### src/rtl/ncpu32k_issue_sched_pkg.sv
// Shared types and widths for the dual-issue scheduler slice.
package ncpu32k_issue_sched_pkg;

    localparam int NCPU_REG_AW = 5;
    localparam int NCPU_UOP_W  = 8;

    // S_PAIR: both instructions of the pair are still outstanding.
    // S_SECOND: instruction 1 has issued, instruction 2 remains.
    typedef enum logic {
        S_PAIR   = 1'b0,
        S_SECOND = 1'b1
    } sched_state_t;

endpackage

### src/rtl/ncpu32k_issue_sched_if.sv
// Decoder-pair, stage-1 slot and LSU completion signals of the scheduler.
//
// Handshake: the decoder raises dec_AVALID with a pair and holds the pair
// stable (also while instruction 1 has already gone) until dec_AREADY is
// high in the same cycle; dec_AREADY means the whole pair was consumed.
// The s1o_*_BVALID outputs are single-cycle pulses of issued slots with
// no back-pressure of their own (the backend stalls through be_stall).
// lsu_BVALID is a single-cycle completion pulse of the one in-flight LSU op.
interface ncpu32k_issue_sched_if;
    import ncpu32k_issue_sched_pkg::*;

    logic                   dec_AVALID;
    logic                   dec_AREADY;
    logic                   dec_valid_2;
    logic                   dec_1_rs1_re, dec_1_rs2_re, dec_1_rd_we, dec_1_lsu;
    logic [NCPU_REG_AW-1:0] dec_1_rs1_addr, dec_1_rs2_addr, dec_1_rd_addr;
    logic [NCPU_UOP_W-1:0]  dec_1_uop;
    logic                   dec_2_rs1_re, dec_2_rs2_re, dec_2_rd_we, dec_2_lsu;
    logic [NCPU_REG_AW-1:0] dec_2_rs1_addr, dec_2_rs2_addr, dec_2_rd_addr;
    logic [NCPU_UOP_W-1:0]  dec_2_uop;

    logic                   s1o_slot_1_BVALID, s1o_slot_1_rd_we;
    logic [NCPU_REG_AW-1:0] s1o_slot_1_rd_addr;
    logic [NCPU_UOP_W-1:0]  s1o_slot_1_uop;
    logic                   s1o_slot_2_BVALID, s1o_slot_2_rd_we;
    logic [NCPU_REG_AW-1:0] s1o_slot_2_rd_addr;
    logic [NCPU_UOP_W-1:0]  s1o_slot_2_uop;
    logic                   s1o_lsu_AVALID, s1o_lsu_in_slot_1;

    logic                   lsu_BVALID, lsu_rd_we;
    logic [NCPU_REG_AW-1:0] lsu_rd_addr;

    sched_state_t           dbg_state;

    modport master (
        output dec_AVALID, dec_valid_2,
               dec_1_rs1_re, dec_1_rs2_re, dec_1_rd_we, dec_1_lsu,
               dec_1_rs1_addr, dec_1_rs2_addr, dec_1_rd_addr, dec_1_uop,
               dec_2_rs1_re, dec_2_rs2_re, dec_2_rd_we, dec_2_lsu,
               dec_2_rs1_addr, dec_2_rs2_addr, dec_2_rd_addr, dec_2_uop,
               lsu_BVALID, lsu_rd_we, lsu_rd_addr,
        input  dec_AREADY,
               s1o_slot_1_BVALID, s1o_slot_1_rd_we, s1o_slot_1_rd_addr, s1o_slot_1_uop,
               s1o_slot_2_BVALID, s1o_slot_2_rd_we, s1o_slot_2_rd_addr, s1o_slot_2_uop,
               s1o_lsu_AVALID, s1o_lsu_in_slot_1, dbg_state
    );

    modport slave (
        input  dec_AVALID, dec_valid_2,
               dec_1_rs1_re, dec_1_rs2_re, dec_1_rd_we, dec_1_lsu,
               dec_1_rs1_addr, dec_1_rs2_addr, dec_1_rd_addr, dec_1_uop,
               dec_2_rs1_re, dec_2_rs2_re, dec_2_rd_we, dec_2_lsu,
               dec_2_rs1_addr, dec_2_rs2_addr, dec_2_rd_addr, dec_2_uop,
               lsu_BVALID, lsu_rd_we, lsu_rd_addr,
        output dec_AREADY,
               s1o_slot_1_BVALID, s1o_slot_1_rd_we, s1o_slot_1_rd_addr, s1o_slot_1_uop,
               s1o_slot_2_BVALID, s1o_slot_2_rd_we, s1o_slot_2_rd_addr, s1o_slot_2_uop,
               s1o_lsu_AVALID, s1o_lsu_in_slot_1, dbg_state
    );

endinterface

### src/rtl/ncpu32k_load_scoreboard.sv
// Load-pending scoreboard: one pending bit per register plus the
// single-LSU-in-flight flag. Completion clears are applied before the
// hazard queries so a load result unblocks its consumer in the same cycle.
module ncpu32k_load_scoreboard
    import ncpu32k_issue_sched_pkg::*;
#(
    parameter int NREG = 32
)(
    input  logic                   clk,
    input  logic                   rst,
    input  logic                   set_en,
    input  logic                   set_rd_we,
    input  logic [NCPU_REG_AW-1:0] set_rd,
    input  logic                   clr_en,
    input  logic                   clr_rd_we,
    input  logic [NCPU_REG_AW-1:0] clr_rd,
    input  logic                   q1_rs1_re, q1_rs2_re, q1_rd_we, q1_lsu,
    input  logic [NCPU_REG_AW-1:0] q1_rs1, q1_rs2, q1_rd,
    output logic                   q1_hz,
    input  logic                   q2_rs1_re, q2_rs2_re, q2_rd_we, q2_lsu,
    input  logic [NCPU_REG_AW-1:0] q2_rs1, q2_rs2, q2_rd,
    output logic                   q2_hz
);

    logic [NREG-1:0] pend, clr_mask, set_mask, pend_eff;
    logic            lsu_busy, busy_eff;

    function automatic logic query(input logic [NREG-1:0] p, input logic busy,
                                   input logic rs1_re, input logic [NCPU_REG_AW-1:0] rs1,
                                   input logic rs2_re, input logic [NCPU_REG_AW-1:0] rs2,
                                   input logic rd_we,  input logic [NCPU_REG_AW-1:0] rd,
                                   input logic lsu);
        return (rs1_re & p[rs1]) | (rs2_re & p[rs2]) | (rd_we & p[rd]) | (lsu & busy);
    endfunction

    // Set/clear masks; r0 is never marked pending.
    always_comb begin
        clr_mask = '0;
        set_mask = '0;
        if (clr_en && clr_rd_we)
            clr_mask[clr_rd] = 1'b1;
        if (set_en && set_rd_we && (set_rd != '0))
            set_mask[set_rd] = 1'b1;
    end

    assign pend_eff = pend & ~clr_mask;
    assign busy_eff = lsu_busy & ~clr_en;
    assign q1_hz    = query(pend_eff, busy_eff, q1_rs1_re, q1_rs1, q1_rs2_re, q1_rs2,
                            q1_rd_we, q1_rd, q1_lsu);
    assign q2_hz    = query(pend_eff, busy_eff, q2_rs1_re, q2_rs1, q2_rs2_re, q2_rs2,
                            q2_rd_we, q2_rd, q2_lsu);

    // Scoreboard update: completion clears first, a new issue sets on top.
    always_ff @(posedge clk or posedge rst) begin
        if (rst) begin
            pend     <= '0;
            lsu_busy <= 1'b0;
        end else begin
            pend     <= pend_eff | set_mask;
            lsu_busy <= busy_eff | set_en;
        end
    end

endmodule

### src/rtl/ncpu32k_issue_sched.sv
// Dual-issue scheduler: issues 0, 1 or 2 instructions of a decoded pair per
// cycle into the stage-1 slot registers, stalling on in-flight loads and
// intra-pair RAW/WAW/LSU conflicts.
module ncpu32k_issue_sched
    import ncpu32k_issue_sched_pkg::*;
#(
    parameter int NREG = 32
)(
    input  logic                 clk,
    input  logic                 rst,
    input  logic                 flush,
    input  logic                 be_stall,
    ncpu32k_issue_sched_if.slave bus
);

    sched_state_t           state, state_nxt;
    logic                   i1_hz, i2_hz;
    logic                   i1_writes, i2_reads_rd1, raw, waw, both_lsu, load_use, pair_conflict;
    logic                   go, ready, iss_slot_1, iss_slot_2;
    logic                   slot1_lsu, slot1_rd_we, lsu_set, set_rd_we;
    logic [NCPU_REG_AW-1:0] slot1_rd, set_rd;
    logic [NCPU_UOP_W-1:0]  slot1_uop;

    logic                   s1_bv_q, s1_we_q, s2_bv_q, s2_we_q, lsu_av_q, lsu_in1_q;
    logic [NCPU_REG_AW-1:0] s1_rd_q, s2_rd_q;
    logic [NCPU_UOP_W-1:0]  s1_uop_q, s2_uop_q;

    ncpu32k_load_scoreboard #(.NREG(NREG)) u_sb (
        .clk       (clk),
        .rst       (rst),
        .set_en    (lsu_set),
        .set_rd_we (set_rd_we),
        .set_rd    (set_rd),
        .clr_en    (bus.lsu_BVALID),
        .clr_rd_we (bus.lsu_rd_we),
        .clr_rd    (bus.lsu_rd_addr),
        .q1_rs1_re (bus.dec_1_rs1_re),
        .q1_rs2_re (bus.dec_1_rs2_re),
        .q1_rd_we  (bus.dec_1_rd_we),
        .q1_lsu    (bus.dec_1_lsu),
        .q1_rs1    (bus.dec_1_rs1_addr),
        .q1_rs2    (bus.dec_1_rs2_addr),
        .q1_rd     (bus.dec_1_rd_addr),
        .q1_hz     (i1_hz),
        .q2_rs1_re (bus.dec_2_rs1_re),
        .q2_rs2_re (bus.dec_2_rs2_re),
        .q2_rd_we  (bus.dec_2_rd_we),
        .q2_lsu    (bus.dec_2_lsu),
        .q2_rs1    (bus.dec_2_rs1_addr),
        .q2_rs2    (bus.dec_2_rs2_addr),
        .q2_rd     (bus.dec_2_rd_addr),
        .q2_hz     (i2_hz)
    );

    // Intra-pair conflicts that the bypass network cannot cover. load_use is
    // a subset of raw, kept explicit so the load case reads on its own.
    assign i1_writes     = bus.dec_1_rd_we && (bus.dec_1_rd_addr != '0);
    assign i2_reads_rd1  = (bus.dec_2_rs1_re && (bus.dec_2_rs1_addr == bus.dec_1_rd_addr)) ||
                           (bus.dec_2_rs2_re && (bus.dec_2_rs2_addr == bus.dec_1_rd_addr));
    assign raw           = i1_writes && i2_reads_rd1;
    assign waw           = i1_writes && bus.dec_2_rd_we && (bus.dec_2_rd_addr == bus.dec_1_rd_addr);
    assign both_lsu      = bus.dec_1_lsu && bus.dec_2_lsu;
    assign load_use      = bus.dec_1_lsu && raw;
    assign pair_conflict = raw || waw || both_lsu || load_use;

    assign go = bus.dec_AVALID && !be_stall && !flush;

    // Issue decision and next FSM state.
    always_comb begin
        state_nxt  = state;
        iss_slot_1 = 1'b0;
        iss_slot_2 = 1'b0;
        ready      = 1'b0;
        if (go) begin
            if (state == S_PAIR) begin
                if (!i1_hz) begin
                    iss_slot_1 = 1'b1;
                    if (bus.dec_valid_2 && !i2_hz && !pair_conflict) begin
                        iss_slot_2 = 1'b1;
                        ready      = 1'b1;
                    end else if (bus.dec_valid_2) begin
                        state_nxt  = S_SECOND;
                    end else begin
                        ready      = 1'b1;
                    end
                end
            end else if (!i2_hz) begin
                iss_slot_1 = 1'b1;
                ready      = 1'b1;
                state_nxt  = S_PAIR;
            end
        end
        if (flush)
            state_nxt = S_PAIR;
    end

    // Slot 1 carries instruction 2 once instruction 1 has gone.
    assign slot1_lsu   = (state == S_SECOND) ? bus.dec_2_lsu      : bus.dec_1_lsu;
    assign slot1_rd_we = (state == S_SECOND) ? bus.dec_2_rd_we    : bus.dec_1_rd_we;
    assign slot1_rd    = (state == S_SECOND) ? bus.dec_2_rd_addr  : bus.dec_1_rd_addr;
    assign slot1_uop   = (state == S_SECOND) ? bus.dec_2_uop      : bus.dec_1_uop;

    // At most one LSU op issues per cycle, so one scoreboard set port suffices.
    assign lsu_set   = (iss_slot_1 && slot1_lsu) || (iss_slot_2 && bus.dec_2_lsu);
    assign set_rd_we = (iss_slot_1 && slot1_lsu) ? slot1_rd_we : bus.dec_2_rd_we;
    assign set_rd    = (iss_slot_1 && slot1_lsu) ? slot1_rd    : bus.dec_2_rd_addr;

    // FSM state register; be_stall freezes it through go.
    always_ff @(posedge clk or posedge rst) begin
        if (rst)
            state <= S_PAIR;
        else
            state <= state_nxt;
    end

    // Stage-1 slot registers: flush drops valids, be_stall holds everything.
    always_ff @(posedge clk or posedge rst) begin
        if (rst) begin
            s1_bv_q   <= 1'b0;
            s2_bv_q   <= 1'b0;
            lsu_av_q  <= 1'b0;
            lsu_in1_q <= 1'b0;
            s1_we_q   <= 1'b0;
            s2_we_q   <= 1'b0;
            s1_rd_q   <= '0;
            s2_rd_q   <= '0;
            s1_uop_q  <= '0;
            s2_uop_q  <= '0;
        end else if (flush) begin
            s1_bv_q   <= 1'b0;
            s2_bv_q   <= 1'b0;
            lsu_av_q  <= 1'b0;
            lsu_in1_q <= 1'b0;
        end else if (!be_stall) begin
            s1_bv_q   <= iss_slot_1;
            s2_bv_q   <= iss_slot_2;
            lsu_av_q  <= lsu_set;
            lsu_in1_q <= iss_slot_1 && slot1_lsu;
            if (iss_slot_1) begin
                s1_we_q  <= slot1_rd_we;
                s1_rd_q  <= slot1_rd;
                s1_uop_q <= slot1_uop;
            end
            if (iss_slot_2) begin
                s2_we_q  <= bus.dec_2_rd_we;
                s2_rd_q  <= bus.dec_2_rd_addr;
                s2_uop_q <= bus.dec_2_uop;
            end
        end
    end

    assign bus.dec_AREADY         = ready;
    assign bus.s1o_slot_1_BVALID  = s1_bv_q;
    assign bus.s1o_slot_1_rd_we   = s1_we_q;
    assign bus.s1o_slot_1_rd_addr = s1_rd_q;
    assign bus.s1o_slot_1_uop     = s1_uop_q;
    assign bus.s1o_slot_2_BVALID  = s2_bv_q;
    assign bus.s1o_slot_2_rd_we   = s2_we_q;
    assign bus.s1o_slot_2_rd_addr = s2_rd_q;
    assign bus.s1o_slot_2_uop     = s2_uop_q;
    assign bus.s1o_lsu_AVALID     = lsu_av_q;
    assign bus.s1o_lsu_in_slot_1  = lsu_in1_q;
    assign bus.dbg_state          = state;

endmodule

### src/flat_wrapper.sv
// flat-port wrapper written by rule: the top's interface ports become plain ports
module ncpu32k_issue_sched_flat import ncpu32k_issue_sched_pkg::*;
#(
    parameter int NREG = 32
)
  (clk, rst, flush, be_stall, bus_dec_AVALID, bus_dec_valid_2, bus_dec_1_rs1_re, bus_dec_1_rs2_re, bus_dec_1_rd_we, bus_dec_1_lsu, bus_dec_1_rs1_addr, bus_dec_1_rs2_addr, bus_dec_1_rd_addr, bus_dec_1_uop, bus_dec_2_rs1_re, bus_dec_2_rs2_re, bus_dec_2_rd_we, bus_dec_2_lsu, bus_dec_2_rs1_addr, bus_dec_2_rs2_addr, bus_dec_2_rd_addr, bus_dec_2_uop, bus_lsu_BVALID, bus_lsu_rd_we, bus_lsu_rd_addr, bus_dec_AREADY, bus_s1o_slot_1_BVALID, bus_s1o_slot_1_rd_we, bus_s1o_slot_1_rd_addr, bus_s1o_slot_1_uop, bus_s1o_slot_2_BVALID, bus_s1o_slot_2_rd_we, bus_s1o_slot_2_rd_addr, bus_s1o_slot_2_uop, bus_s1o_lsu_AVALID, bus_s1o_lsu_in_slot_1, bus_dbg_state);
  ncpu32k_issue_sched_if bus_i ();
  input  logic clk;
  input  logic rst;
  input  logic flush;
  input  logic be_stall;
  input wire logic [$bits(bus_i.dec_AVALID)-1:0] bus_dec_AVALID;
  input wire logic [$bits(bus_i.dec_valid_2)-1:0] bus_dec_valid_2;
  input wire logic [$bits(bus_i.dec_1_rs1_re)-1:0] bus_dec_1_rs1_re;
  input wire logic [$bits(bus_i.dec_1_rs2_re)-1:0] bus_dec_1_rs2_re;
  input wire logic [$bits(bus_i.dec_1_rd_we)-1:0] bus_dec_1_rd_we;
  input wire logic [$bits(bus_i.dec_1_lsu)-1:0] bus_dec_1_lsu;
  input wire logic [$bits(bus_i.dec_1_rs1_addr)-1:0] bus_dec_1_rs1_addr;
  input wire logic [$bits(bus_i.dec_1_rs2_addr)-1:0] bus_dec_1_rs2_addr;
  input wire logic [$bits(bus_i.dec_1_rd_addr)-1:0] bus_dec_1_rd_addr;
  input wire logic [$bits(bus_i.dec_1_uop)-1:0] bus_dec_1_uop;
  input wire logic [$bits(bus_i.dec_2_rs1_re)-1:0] bus_dec_2_rs1_re;
  input wire logic [$bits(bus_i.dec_2_rs2_re)-1:0] bus_dec_2_rs2_re;
  input wire logic [$bits(bus_i.dec_2_rd_we)-1:0] bus_dec_2_rd_we;
  input wire logic [$bits(bus_i.dec_2_lsu)-1:0] bus_dec_2_lsu;
  input wire logic [$bits(bus_i.dec_2_rs1_addr)-1:0] bus_dec_2_rs1_addr;
  input wire logic [$bits(bus_i.dec_2_rs2_addr)-1:0] bus_dec_2_rs2_addr;
  input wire logic [$bits(bus_i.dec_2_rd_addr)-1:0] bus_dec_2_rd_addr;
  input wire logic [$bits(bus_i.dec_2_uop)-1:0] bus_dec_2_uop;
  input wire logic [$bits(bus_i.lsu_BVALID)-1:0] bus_lsu_BVALID;
  input wire logic [$bits(bus_i.lsu_rd_we)-1:0] bus_lsu_rd_we;
  input wire logic [$bits(bus_i.lsu_rd_addr)-1:0] bus_lsu_rd_addr;
  output wire logic [$bits(bus_i.dec_AREADY)-1:0] bus_dec_AREADY;
  output wire logic [$bits(bus_i.s1o_slot_1_BVALID)-1:0] bus_s1o_slot_1_BVALID;
  output wire logic [$bits(bus_i.s1o_slot_1_rd_we)-1:0] bus_s1o_slot_1_rd_we;
  output wire logic [$bits(bus_i.s1o_slot_1_rd_addr)-1:0] bus_s1o_slot_1_rd_addr;
  output wire logic [$bits(bus_i.s1o_slot_1_uop)-1:0] bus_s1o_slot_1_uop;
  output wire logic [$bits(bus_i.s1o_slot_2_BVALID)-1:0] bus_s1o_slot_2_BVALID;
  output wire logic [$bits(bus_i.s1o_slot_2_rd_we)-1:0] bus_s1o_slot_2_rd_we;
  output wire logic [$bits(bus_i.s1o_slot_2_rd_addr)-1:0] bus_s1o_slot_2_rd_addr;
  output wire logic [$bits(bus_i.s1o_slot_2_uop)-1:0] bus_s1o_slot_2_uop;
  output wire logic [$bits(bus_i.s1o_lsu_AVALID)-1:0] bus_s1o_lsu_AVALID;
  output wire logic [$bits(bus_i.s1o_lsu_in_slot_1)-1:0] bus_s1o_lsu_in_slot_1;
  output wire logic [$bits(bus_i.dbg_state)-1:0] bus_dbg_state;
  assign bus_i.dec_AVALID = bus_dec_AVALID;
  assign bus_i.dec_valid_2 = bus_dec_valid_2;
  assign bus_i.dec_1_rs1_re = bus_dec_1_rs1_re;
  assign bus_i.dec_1_rs2_re = bus_dec_1_rs2_re;
  assign bus_i.dec_1_rd_we = bus_dec_1_rd_we;
  assign bus_i.dec_1_lsu = bus_dec_1_lsu;
  assign bus_i.dec_1_rs1_addr = bus_dec_1_rs1_addr;
  assign bus_i.dec_1_rs2_addr = bus_dec_1_rs2_addr;
  assign bus_i.dec_1_rd_addr = bus_dec_1_rd_addr;
  assign bus_i.dec_1_uop = bus_dec_1_uop;
  assign bus_i.dec_2_rs1_re = bus_dec_2_rs1_re;
  assign bus_i.dec_2_rs2_re = bus_dec_2_rs2_re;
  assign bus_i.dec_2_rd_we = bus_dec_2_rd_we;
  assign bus_i.dec_2_lsu = bus_dec_2_lsu;
  assign bus_i.dec_2_rs1_addr = bus_dec_2_rs1_addr;
  assign bus_i.dec_2_rs2_addr = bus_dec_2_rs2_addr;
  assign bus_i.dec_2_rd_addr = bus_dec_2_rd_addr;
  assign bus_i.dec_2_uop = bus_dec_2_uop;
  assign bus_i.lsu_BVALID = bus_lsu_BVALID;
  assign bus_i.lsu_rd_we = bus_lsu_rd_we;
  assign bus_i.lsu_rd_addr = bus_lsu_rd_addr;
  assign bus_dec_AREADY = bus_i.dec_AREADY;
  assign bus_s1o_slot_1_BVALID = bus_i.s1o_slot_1_BVALID;
  assign bus_s1o_slot_1_rd_we = bus_i.s1o_slot_1_rd_we;
  assign bus_s1o_slot_1_rd_addr = bus_i.s1o_slot_1_rd_addr;
  assign bus_s1o_slot_1_uop = bus_i.s1o_slot_1_uop;
  assign bus_s1o_slot_2_BVALID = bus_i.s1o_slot_2_BVALID;
  assign bus_s1o_slot_2_rd_we = bus_i.s1o_slot_2_rd_we;
  assign bus_s1o_slot_2_rd_addr = bus_i.s1o_slot_2_rd_addr;
  assign bus_s1o_slot_2_uop = bus_i.s1o_slot_2_uop;
  assign bus_s1o_lsu_AVALID = bus_i.s1o_lsu_AVALID;
  assign bus_s1o_lsu_in_slot_1 = bus_i.s1o_lsu_in_slot_1;
  assign bus_dbg_state = bus_i.dbg_state;
  ncpu32k_issue_sched #(.NREG(NREG)) u_core (.clk(clk), .rst(rst), .flush(flush), .be_stall(be_stall), .bus(bus_i));
endmodule
### config.mk
export PLATFORM = asap7
export DESIGN_NAME = ncpu32k_issue_sched_flat
export DESIGN_NICKNAME = d
export VERILOG_FILES = /design/src/rtl/ncpu32k_issue_sched_pkg.sv /design/src/rtl/ncpu32k_issue_sched_if.sv /design/src/rtl/ncpu32k_load_scoreboard.sv /design/src/rtl/ncpu32k_issue_sched.sv /design/src/flat_wrapper.sv
export SDC_FILE = /design/constraint.sdc
export NUM_CORES = 1
export LEC_CHECK = 0
export BUFFER_PORTS_ARGS = -buffer_cell BUFx2_ASAP7_75t_R
export CORE_MARGIN = 2
export CORE_UTILIZATION = 54
export CORNER = TC
export CTS_CLUSTER_SIZE = 30
export DETAILED_ROUTE_END_ITERATION = 10
export GPL_TIMING_DRIVEN = 0
export MAX_ROUTING_LAYER = M5
export PLACE_DENSITY = 0.82
export SETUP_SLACK_MARGIN = 15.0
export SYNTH_ARGS = -nofsm -noshare
export SYNTH_HDL_FRONTEND = slang
export SYNTH_SLANG_ARGS = --single-unit
### constraint.sdc
# times in ps, capacitances in fF
create_clock -name clk -period 475 [get_ports clk]
set_input_delay 23.75 -clock clk [delete_from_list [all_inputs] [get_ports clk]]
set_output_delay 23.75 -clock clk [all_outputs]
set_load 1 [all_outputs]
==> results of run 1 <==
-- Yosys cell counts (all sizes together) (6+ instances only) --
cell type / number
AO31: 17
NOR2: 22
NAND2: 48
DFFASRHQN: 66
AO21: 71
OA33: 12
AND3: 26
AO221: 12
INV: 117
XNOR2: 9
AO22: 6
AND2: 57
AND5: 6
OR2: 26
OR3: 59
OR4: 16
AO32: 31
OA211: 47
BUF: 47
AND4: 23
OA21: 39
-- worst max path at each step --
| stage | from | end | slack (ps) | cells after the start |
|---|---|---|---|---|
| 6_report | u_core.u_sb.pend[29]$_DFF_PP0_ | u_core.u_sb.pend[27]$_DFF_PP0_ | -6 | 13 |
| 5_1_grt | u_core.u_sb.pend[26]$_DFF_PP0_ | bus_dec_AREADY | -14 | 12 |
| 4_1_cts | u_core.u_sb.pend[26]$_DFF_PP0_ | bus_dec_AREADY | -0.2 | 12 |
| 3_5_place_dp | bus_lsu_BVALID | u_core.u_sb.pend[27]$_DFF_PP0_ | -58 | 15 |
| 3_3_place_gp | bus_lsu_BVALID | u_core.u_sb.pend[27]$_DFF_PP0_ | -57 | 15 |
| 2_1_floorplan | bus_lsu_rd_addr[1] | u_core.u_sb.pend[27]$_DFF_PP0_ | 16 | 15 |
-- per-layer routing --
layer,vias to the layer above,wire [um]
M7,-,0
M6,0,0
M4,173,550
M3,1048,1489
M5,0,143
M1,3316,-
M2,4845,954
-- area by class of cell --
type                            count  area share (%)
Buffer                             47           3.807
Clock buffer                       10          0.9454
Clock inverter                      6          0.4286
Inverter                          117           4.450
Multi-Input combinational cell    579           55.34
Sequential cell                    66           21.63
Tap cell                           98           2.471
Tie cell                           66           2.496
Timing Repair Buffer              124           8.433
-- sequential cells by signal, indices dropped and copies added (netlist names) --
name	cells
u_core.u_sb.lsu_busy	1
u_core.bus.s1o_slot_2_BVALID	1
u_core.bus.s1o_slot_1_BVALID	1
u_core.bus.s1o_slot_1_rd_we	1
u_core.bus.s1o_lsu_AVALID	1
u_core.bus.s1o_slot_2_rd_addr	5
u_core.bus.s1o_slot_1_uop	8
u_core.bus.s1o_slot_2_uop	8
u_core.u_sb.pend	32
u_core.bus.s1o_slot_2_rd_we	1
u_core.bus.s1o_lsu_in_slot_1	1
u_core.bus.dbg_state	1
u_core.bus.s1o_slot_1_rd_addr	5
-- cells in the final DEF (no fill, tap or decap), types with 12 or more instances in the layout --
cell         netlist  layout
BUFx2             33     137
INVx1            116     115
DFFASRHQNx1       66      66
TIEHIx1            1      66
AO21x1            69      63
OR3x1             59      59
AND2x2            57      56
OA211x2           47      47
NAND2x1           46      46
OA21x2            39      39
OR2x2             26      26
AO32x1            26      26
AND3x1            24      24
NOR2x1            22      21
BUFx3              3      19
AND4x1            18      18
AO31x2            17      17
OR4x1             16      16
AO221x1           12      12
OA33x2            12      12
-- repair_timing --
action / in CTS / in global routing
hold buffers: 22 / 2
setup buffers: 13 / 1
gates cloned: 0 / 0
setup endpoints to repair: 48 / 56
endpoints found under the hold margin: 29 / 2
gates resized for setup: 15 / 3
pin swaps: 19 / 7
-- power by group through the flow --
stage | sequential (mW) | clock [mW] | combinational (mW)
5_1_grt | 0.207 | 0.118 | 0.310
3_5_place_dp | 0.210 | 0 | 0.285
4_1_cts | 0.205 | 0.112 | 0.295
3_3_place_gp | 0.210 | 0 | 0.281
2_1_floorplan | 0.205 | 0 | 0.209
6_report | 0.206 | 0.112 | 0.298
-- through the flow --
stage,instances,util (%),area [sq um],setup TNS [ps]
final,1113,65.28,115.7,-18.99
after global routing,1113,65.28,115.7,-79.45
after CTS,1110,65.13,115.4,-0.1824
after detailed placement,1059,62.41,110.6,-2526
after global placement,1057,62.07,110.0,-2408
after floorplan,875,-,101.0,0
-- worst max-delay path, stage by stage (launching register included) --
cell and delay (ps):
DFFASRHQNx1 77, OR3x1 37, OA221x2 31, OA211x2 35, OR4x1 37, OA211x2 39
OA222x2 34, AND3x1 22, BUFx6f 19, BUFx6f 20, AND4x2 23, OA211x2 34
BUFx6f 22, AO32x2 38
-- cell families after synthesis --
| logic type | Yosys count | share of synthesized area, % |
|---|---|---|
| other cells | 1 | 0.04461 |
| simple gates | 296 | 28.59 |
| compound gates | 274 | 34.90 |
| xor+xnor | 9 | 1.472 |
| buf+inv | 164 | 9.472 |
| flops | 66 | 25.52 |
==> qor.yml, run 1 <==
synth:
  yosysSeqAreaShare_pct: 25.52
  ys_warn_count: 1
  ys_ff_latch: 66
  netlist_area_sq_um: 98.05
  synth-main-ff-cell: "DFFASRHQNx1"
  yosys.area.top_type_share_pct: 25.52
  async_reset_ff_share_pct: 100.0
  synth_area_leaders: "DFFASRHQNx1 26%, AO21x1 6.2%, OA211x2 5.6%"
  synth_area_leader_cell: "DFFASRHQNx1"
  avgSynthCellArea_sq_um: 0.1210
  yosys.cell_types.count: 47
  syn_inst: 810
power_and_ir_drop:
  pwr-share-seq_pct: 33.4
  power.share.switching_pct: 37.58
  internal-power_mw: 0.3842
  clockPowerShare_pct: 18.2
  irDropWorstVdd_v: 0.001627
  p_total_mw: 0.6157
  powerDensity_nw_per_um2: 5323
  netSwitchingPower_mw: 0.2313
  comb_power_share_pct: 48.4
  power_leakage_nw: 87.93
clock_network:
  clock_sinks: 66
  cts_buffer_depth: 2
  clk_pin_slew_ps: 26
  numCtsBuffers: 9
  htree_num_levels: 3
  clockRootBuffer: "BUFx4"
  cts_tree: "done"
  clk_latency_ps: 66
flow_run:
  maxCapViolCount: 0
floorplan:
  io_pins: 101
  start_util_pct: 55.34
  coreArea_sq_um: 177.2
  die_h_um: 17.47
  std_cell_rows: 49
  dieArea_sq_um: 305.3
  die_x_um: 17.47
detailed_routing:
  drt_iter0_drc: 319
  totalWireLength_mm: 3.137
  dr.pass1.iters: 4
  via_per_inst: 8.429
  antenna_left: 0
  drc_errors: 0
  wl_per_cell_um: 2.819
  vias: 9382
global_routing:
  grt_overflow: 0
  first_global_vias: 8098
  grt_max_degree: 31
  m3_usage_pct: 24.13
  grt_pass1_wl_mm: 4.550
  use_m4_pct: 4.820
  grt_busiest_layer: "M2"
  grt.m2_usage_pct: 25.90
  groute.usage.overall_pct: 15.52
critical_path:
  cp_max_fo: 9
  cp-end-kind: "register"
  reg2reg_slack_ps: -6
  reg2reg_to: "u_core.u_sb.pend[27]$_DFF_PP0_"
  worst_r2r_path_depth: 13
  r2r-start: "u_core.u_sb.pend[29]$_DFF_PP0_"
  required_ps: 533
  cp.arrival_ps: 539
  critPathKind: "reg2reg"
  startpoint_type: "register"
timing:
  tightest_slew_ps: 95.19
  fmax_ghz: 2.080
  finalCriticalPeriod_ps: 480.8
  rsz0062_at_grt: "yes"
  fin_ws_ps: -5.806
  fin_worst_skew_ps: 5.594
  finalHoldViolCount: 0
  report.final.slew_viol_count: 0
  holdWs_ps: 2.836
  period_share_pct: 101.2
  max_slew_margin_pct: 70.25
  finalSetupViolCount: 5
hold_path:
  hp-start: "bus_dec_valid_2"
  hp-class: "in2reg"
  min_to: "u_core.bus.dbg_state$_DFFE_PP0P_"
  holdPathStages: 4
final_layout:
  seqCellArea_sq_um: 25.02
  antenna_cells: 0
  multi_input_area_sq_um: 64.01
  num-fill-cells: 959
  area_growth_pct: 17.96
  nets: 1077
  drive_above_1_share_pct: 43.15
placement:
  place.gp.congestion: 0.8455
  dp_hpwl_mm: 2.378
  io_buffer_count: 84
  pre_cts_ws_ps: -57.73
run_status:
  status: "complete, but fails checks"
  violations: "negative setup slack"
Power figures use the tool's default switching activity.
==> run 2, diff against run 1 <==
Settings changed: CORE_UTILIZATION 54 to 45, PLACE_DENSITY 0.82 to 0.71.
==> run 2 against run 1 <==
  * The run still ends with negative setup slack unresolved
  * Global-route usage shrank 1.4 points
  * Via count grew 1.6%
  * Clock skew grew 0.12 ps
  * Worst hold slack lost 0.20 ps
  * Core utilization shrank 10 points
  * First-iteration DRC count grew 0.63%
  * Register-to-register slack gained 4 ps
  * Fmax grew 0.87%
  * Cell area grew 1.9%
  * Wire length grew 4.9%
  * Flip-flop and latch count is the same
  * Critical path depth shrank 2
==> qor.yml, run 2 (synthesized netlist as in run 1, its figures left out) <==
floorplan:
  die_h_um: 18.76  # +7.4%
  dieArea_sq_um: 352.0  # +15%
  start_util_pct: 45.79  # -9.6 points
  io_pins: 101  # unchanged
  die_x_um: 18.76  # +7.4%
  std_cell_rows: 54  # +10%
  coreArea_sq_um: 214.2  # +21%
detailed_routing:
  drc_errors: 0  # unchanged
  vias: 9534  # +1.6%
  dr.pass1.iters: 4  # unchanged
  drt_iter0_drc: 321  # +0.63%
  antenna_left: 0  # unchanged
  via_per_inst: 8.407  # -0.26%
  totalWireLength_mm: 3.290  # +4.9%
  wl_per_cell_um: 2.901  # +2.9%
final_layout:
  largest_register_ffs: 32  # unchanged
  final_common_cell: "BUFx2"
  mostFrequentLayoutCells: "135 x BUFx2, 114 x INVx1, 66 x DFFASRHQNx1, 66 x TIEHIx1, 63 x AO21x1"
  antenna_cells: 0  # unchanged
  largest_register: "u_core.u_sb.pend"
  stdcell_count: 1134  # +1.9%
  drive_above_1_share_pct: 44.25  # +1.1 points
  num-fill-cells: 1148  # +20%
  area_growth_pct: 20.18
  nets: 1088  # +1.0%
critical_path:
  cp.arrival_ps: 536  # -4 ps
  required_ps: 534  # about the same
  startpoint_type: "register"
  cp-end-kind: "register"
  reg2reg_slack_ps: -2  # +4 ps
  max_stage_delay_ps: 78  # +2 ps
  crit_slowest_cell: "DFFASRHQNx1"
  cp_max_fo: 8  # -1
  crit_chain: "BUFx3, OR4x1, OA211x2, OA211x2, AOI211x1, AOI211x1, NAND2x2, AOI211x1, OA211x2, BUFx6f, AO32x2"
  critPathKind: "reg2reg"
clock_network:
  cts_buffer_depth: 2  # unchanged
  clk_latency_ps: 66  # about the same
  cts_tree: "done"
  clk_pin_slew_ps: 26  # about the same
  htree_num_levels: 3  # unchanged
  numCtsBuffers: 9  # unchanged
  clockRootBuffer: "BUFx4"
  clock_sinks: 66  # unchanged
run_status:
  status: "complete, but fails checks"
  violations: "negative setup slack"
timing:
  fmax_ghz: 2.098  # +0.87%
  fin_ws_ps: -1.677  # +4.129 ps
  report.final.slew_viol_count: 0  # unchanged
  finalHoldViolCount: 0  # unchanged
  fin_worst_skew_ps: 5.715  # +0.1204 ps
  finalCriticalPeriod_ps: 476.7  # -4.129 ps
  tightest_slew_ps: 87.74  # -7.447 ps
  max_slew_margin_pct: 72.58  # +2.3 points
  period_share_pct: 100.4  # -0.87 points
  finalSetupViolCount: 6  # +1
  rsz0062_at_grt: "yes"
flow_run:
  maxCapViolCount: 0  # unchanged
power_and_ir_drop:
  powerDensity_nw_per_um2: 5289  # -0.64%
  power_leakage_nw: 91.49  # +4.0%
  p_total_mw: 0.6232  # +1.2%
  irDropWorstVdd_v: 0.002385  # +47%
placement:
  place.gp.congestion: 0.7676  # -9.2%
  placed_cells: 1069  # +0.94%
  io_buffer_count: 84  # unchanged
  dp_hpwl_mm: 2.513  # +5.7%
global_routing:
  first_global_vias: 8236  # +1.7%
  grt_max_degree: 30  # -3.2%
  grt_pass1_wl_mm: 4.719  # +3.7%
  grt_overflow: 0  # unchanged
  groute.usage.overall_pct: 14.10  # -1.4 points
hold_path:
  hp-class: "in2reg"
[run 2: cell types whose count changed in the layout (fill, tap and decap cells not counted), moves of 2 or more]
cell | before | now
BUFx2 | 137 | 135
AND5x1 | 4 | 2
BUFx6f | 9 | 16
BUFx3 | 19 | 25
AND5x2 | 2 | 4
INVx6 | 0 | 2
[run 2: final timing paths]
path / from / endpoint / depth (start not counted)
setup / recovery: u_core.u_sb.pend[26]$_DFF_PP0_ / u_core.u_sb.pend[19]$_DFF_PP0_ / 11
hold / removal: bus_dec_2_rd_we / u_core.bus.s1o_slot_2_rd_we$_DFFE_PP0P_ / 3
setup reg to reg: u_core.u_sb.pend[26]$_DFF_PP0_ / u_core.u_sb.pend[19]$_DFF_PP0_ / 11
hold reg to reg: u_core.bus.s1o_slot_1_uop[3]$_DFFE_PP0P_ / u_core.bus.s1o_slot_1_uop[3]$_DFFE_PP0P_ / 2
max in group asynchronous: rst / u_core.bus.s1o_slot_1_rd_addr[2]$_DFFE_PP0P_ / 6
min in group asynchronous: rst / u_core.u_sb.pend[27]$_DFF_PP0_ / 4
[run 2: critical path: cells and delay by family, from the launching register on]
kind	cells	cell delay, ps
AOI/OAI and AO/OA	7	255
DFF	1	78
and+or+nand+nor	2	72
buffers and inverters	2	60
[run 2: metrics by stage]
step	setup slack (ps)	hold WS (ps)	setup TNS [ps]	cell area [sq um]	util [%]
3_5_place_dp	-59.98	45.17	-2717	110.9	51.80
4_1_cts	-0.8107	0.7854	-0.8107	116.2	54.26
6_report	-1.677	2.639	-7.869	117.8	55.02
3_3_place_gp	-60.34	52.22	-2651	110.3	51.49
5_1_grt	-9.223	0.8715	-46.12	117.8	55.02
2_1_floorplan	15.99	34.42	0	101.0	-
[run 2: what timing repair did]
| item | CTS | global route |
|---|---|---|
| hold buffers | 24 | 1 |
| endpoints found under the setup margin | 48 | 53 |
| endpoints found under the hold margin | 26 | 1 |
| gates resized for setup | 18 | 13 |
| cloned | 0 | 0 |
| pin swaps | 15 | 9 |
| setup buffers | 15 | 9 |
[run 2: where the power goes]
part / internal, mW / switching, mW / total, mW / leakage [nW]
sequential: 0.185 / 0.0199 / 0.205 / 10.6
clock: 0.0423 / 0.0696 / 0.112 / 1.87
combinational: 0.157 / 0.150 / 0.307 / 79.0
[run 2: layer usage]
| layer | global-route usage [%] | part of all wire [%] | up-vias | wire length, um |
|---|---|---|---|---|
| M1 | - | - | 3338 | - |
| M2 | 23.53 | 32 | 5065 | 1052 |
| M3 | 21.87 | 47 | 1003 | 1555 |
| M4 | 4.444 | 17 | 128 | 548 |
| M5 | 2.902 | 4.1 | 0 | 134 |
| M6 | - | 0 | 0 | 0 |
| M7 | - | 0 | - | 0 |
[run 2: final cells by class]
cell class	count	area (sq um)	area share (%)
Buffer	47	4.622	3.922
Clock buffer	9	0.9185	0.7795
Clock inverter	7	0.6561	0.5568
Inverter	117	5.161	4.380
Multi-Input combinational cell	579	64.43	54.68
Sequential cell	66	25.02	21.23
Tap cell	108	3.149	2.673
Tie cell	66	2.887	2.450
Timing Repair Buffer	135	10.99	9.329
==> run 3, diff against run 2 <==
--- a/config.mk
+++ b/config.mk
@@ -14,5 +14,5 @@
 export GPL_TIMING_DRIVEN = 0
 export MAX_ROUTING_LAYER = M5
-export PLACE_DENSITY = 0.71
+export PLACE_DENSITY = 0.78
 export SETUP_SLACK_MARGIN = 15.0
 export SYNTH_ARGS = -nofsm -noshare
==> constraint.sdc (replaced) <==
# times in ps, capacitances in fF
create_clock -name clk -period 475 [get_ports clk]
set_input_delay 23.75 -clock clk [delete_from_list [all_inputs] [get_ports clk]]
set_output_delay 23.75 -clock clk [all_outputs]
set_load 5 [all_outputs]
==> run 3 against run 2 <==
  * The flow still finishes with violations (negative setup slack)
  * Total power increased by 9.3%
  * Core utilization fell by 0.68 points
  * Combinational power grew 15%
  * Sequential power about the same
  * Sequential share of layout area increased by 0.27 points
  * Die area unchanged
  * Fmax decreased by 1.2%
  * Largest cell class unchanged
  * Largest power group unchanged
==> qor.yml, run 3 (synthesized netlist as in run 1, its figures left out) <==
timing:
  fin_worst_skew_ps: 5.079  # -0.6359 ps
  fmax_ghz: 2.072  # -1.2%
  report.final.slew_viol_count: 0  # unchanged
  period_share_pct: 101.6  # +1.3 points
  tightest_slew_ps: 90.32  # +2.579 ps
  finalCriticalPeriod_ps: 482.7  # +6.004 ps
  fin_ws_ps: -7.680  # -6.004 ps
  max_slew_margin_pct: 71.77  # -0.81 points
  finalSetupViolCount: 6  # unchanged
  rsz0062_at_grt: "yes"
  finalHoldViolCount: 0  # unchanged
critical_path:
  r2r-start: "u_core.u_sb.pend[28]$_DFF_PP0_"
  crit_chain: "AO31x2, BUFx6f, OR2x2, OA211x2, OR3x1, AND4x1, OA222x2, AND3x1, BUFx6f, BUFx4f, AND4x2, OA211x2, BUFx6f, AO32x2"
  reg2reg_to: "u_core.u_sb.pend[27]$_DFF_PP0_"
  reg2reg_slack_ps: -8  # -6 ps
  critPathKind: "reg2reg"
  worst_r2r_path_depth: 14  # +3
  cp-end-kind: "register"
  cp_max_fo: 9  # +1
  crit_path_frequent_cell: "BUFx6f"
  cp.arrival_ps: 529  # -7 ps
  crit_slowest_cell: "DFFASRHQNx1"
  startpoint_type: "register"
  max_stage_delay_ps: 71  # -7 ps
  required_ps: 521  # -13 ps
clock_network:
  clk_pin_slew_ps: 25  # about the same
  clockRootBuffer: "BUFx4"
  clk_latency_ps: 65  # -2 ps
  numCtsBuffers: 9  # unchanged
  cts_tree: "done"
  clock_sinks: 66  # unchanged
  cts_buffer_depth: 2  # unchanged
  htree_num_levels: 3  # unchanged
detailed_routing:
  wl_m3_mm: 1.511  # -2.8%
  via_per_inst: 8.310  # -1.2%
  totalWireLength_mm: 3.232  # -1.8%
  antenna_left: 0  # unchanged
  wl_m4_um: 536  # -2.2%
  wl_m2_mm: 1.028  # -2.3%
  dr.pass1.iters: 4  # unchanged
  wl_per_cell_um: 2.883  # -0.62%
  vias: 9315  # -2.3%
  drt_iter0_drc: 268  # -17%
  drc_errors: 0  # unchanged
power_and_ir_drop:
  internal-power_mw: 0.3972  # +3.5%
  netSwitchingPower_mw: 0.2839  # +19%
  irDropWorstVdd_v: 0.003014  # +26%
  comb_power_share_pct: 51.6  # +2.4 points
  power_leakage_nw: 89.07  # -2.6%
  powerDensity_nw_per_um2: 5854  # +11%
  pwr-share-seq_pct: 30.2  # -2.7 points
  power.share.switching_pct: 41.68  # +3.3 points
  clockPowerShare_pct: 18.1  # +0.2 points
run_status:
  violations: "negative setup slack"
  status: "complete, but fails checks"
floorplan:
  std_cell_rows: 54  # unchanged
  die_x_um: 18.76  # unchanged
  dieArea_sq_um: 352.0  # unchanged
  coreArea_sq_um: 214.2  # unchanged
  io_pins: 101  # unchanged
  die_h_um: 18.76  # unchanged
  start_util_pct: 45.79  # unchanged
global_routing:
  groute.usage.overall_pct: 13.94  # -0.16 points
  grt_pass1_wl_mm: 4.659  # -1.3%
  grt_max_degree: 31  # +3.3%
  first_global_vias: 8193  # -0.52%
  grt_overflow: 0  # unchanged
hold_path:
  holdPathStages: 3  # unchanged
  hp-start: "bus_dec_2_rd_we"
  min_to: "u_core.bus.s1o_slot_2_rd_we$_DFFE_PP0P_"
  hp-class: "in2reg"
final_layout:
  largest_register_ffs: 32  # unchanged
  drive_above_1_share_pct: 43.24  # -1.0 points
  final_common_cell: "BUFx2"
  antenna_cells: 0  # unchanged
  stdcell_count: 1121  # -1.1%
  nets: 1075  # -1.2%
  num-fill-cells: 1096  # -4.5%
  largest_register: "u_core.u_sb.pend"
  area_growth_pct: 18.69
  mostFrequentLayoutCells: "138 x BUFx2, 114 x INVx1, 66 x DFFASRHQNx1, 66 x TIEHIx1, 63 x AO21x1"
flow_run:
  maxCapViolCount: 0  # unchanged
placement:
  place.gp.congestion: 0.7779  # +1.3%
  io_buffer_count: 84  # unchanged
  dp_hpwl_mm: 2.465  # -1.9%
  pre_cts_ws_ps: -57.02  # +2.965 ps
  placed_cells: 1069  # unchanged
[run 3: final cells by class]
cell class              count  area (sq um)  area share, %
repair buffers            122         9.783          8.406
tie cells                  66         2.887          2.481
clock inverters             4        0.3937         0.3383
well taps                 108         3.149          2.706
multi-input cells         579         64.06          55.05
flip-flops and latches     66         25.02          21.50
plain buffers              47         4.520          3.884
clock buffers              12         1.400          1.203
inverters                 117         5.161          4.435
[run 3: critical path, delay by kind of cell, from the launching register on]
family          cells  cell delay [ps]
compound gates      5              166
simple gates        5              135
buf+inv             4               86
flops               1               71
[run 3: metal layers]
layer	share of wire (%)	vias up	track usage, %
M6	0	0	-
M3	47	985	21.35
M1	-	3312	-
M2	32	4890	23.84
M4	17	128	3.828
M7	0	-	-
M5	4.8	0	3.155
[run 3: what timing repair did]
| item | CTS | global route |
|---|---|---|
| hold endpoints to repair | 21 | 1 |
| setup buffers | 11 | 1 |
| endpoints found under the setup margin | 48 | 47 |
| pin swaps | 9 | 12 |
| hold buffers | 23 | 1 |
| gates resized for setup | 14 | 9 |
[run 3: worst max path at each step]
stage,startpoint,to,cells after the start
after global routing,u_core.u_sb.pend[26]$_DFF_PP0_,bus_dec_AREADY,12
after detailed placement,bus_lsu_BVALID,u_core.u_sb.pend[27]$_DFF_PP0_,15
after CTS,u_core.u_sb.pend[29]$_DFF_PP0_,bus_dec_AREADY,12
final,u_core.u_sb.pend[28]$_DFF_PP0_,u_core.u_sb.pend[27]$_DFF_PP0_,14
after floorplan,bus_lsu_rd_addr[1],u_core.u_sb.pend[27]$_DFF_PP0_,15
after global placement,bus_lsu_BVALID,u_core.u_sb.pend[23]$_DFF_PP0_,15
[run 3: through the flow]
stage	power (mW)	hold WS [ps]	utilization [%]	area, sq um	TNS, ps
floorplan	0.4653	34.42	-	101.0	0
global placement	0.5444	52.41	51.49	110.3	-2300
detailed placement	0.5486	36.51	51.80	110.9	-2325
CTS	0.6782	0.4732	54.07	115.8	-10.61
global route	0.7021	0.001138	54.34	116.4	-72.40
finish	0.6812	4.405	54.34	116.4	-36.14
[run 3: power groups by stage]
stage               clock [mW]  sequential (mW)  combinational, mW
floorplan                    0            0.205              0.260
global placement             0            0.210              0.334
detailed placement           0            0.210              0.338
CTS                      0.124            0.206              0.348
global route             0.130            0.208              0.365
finish                   0.123            0.206              0.352
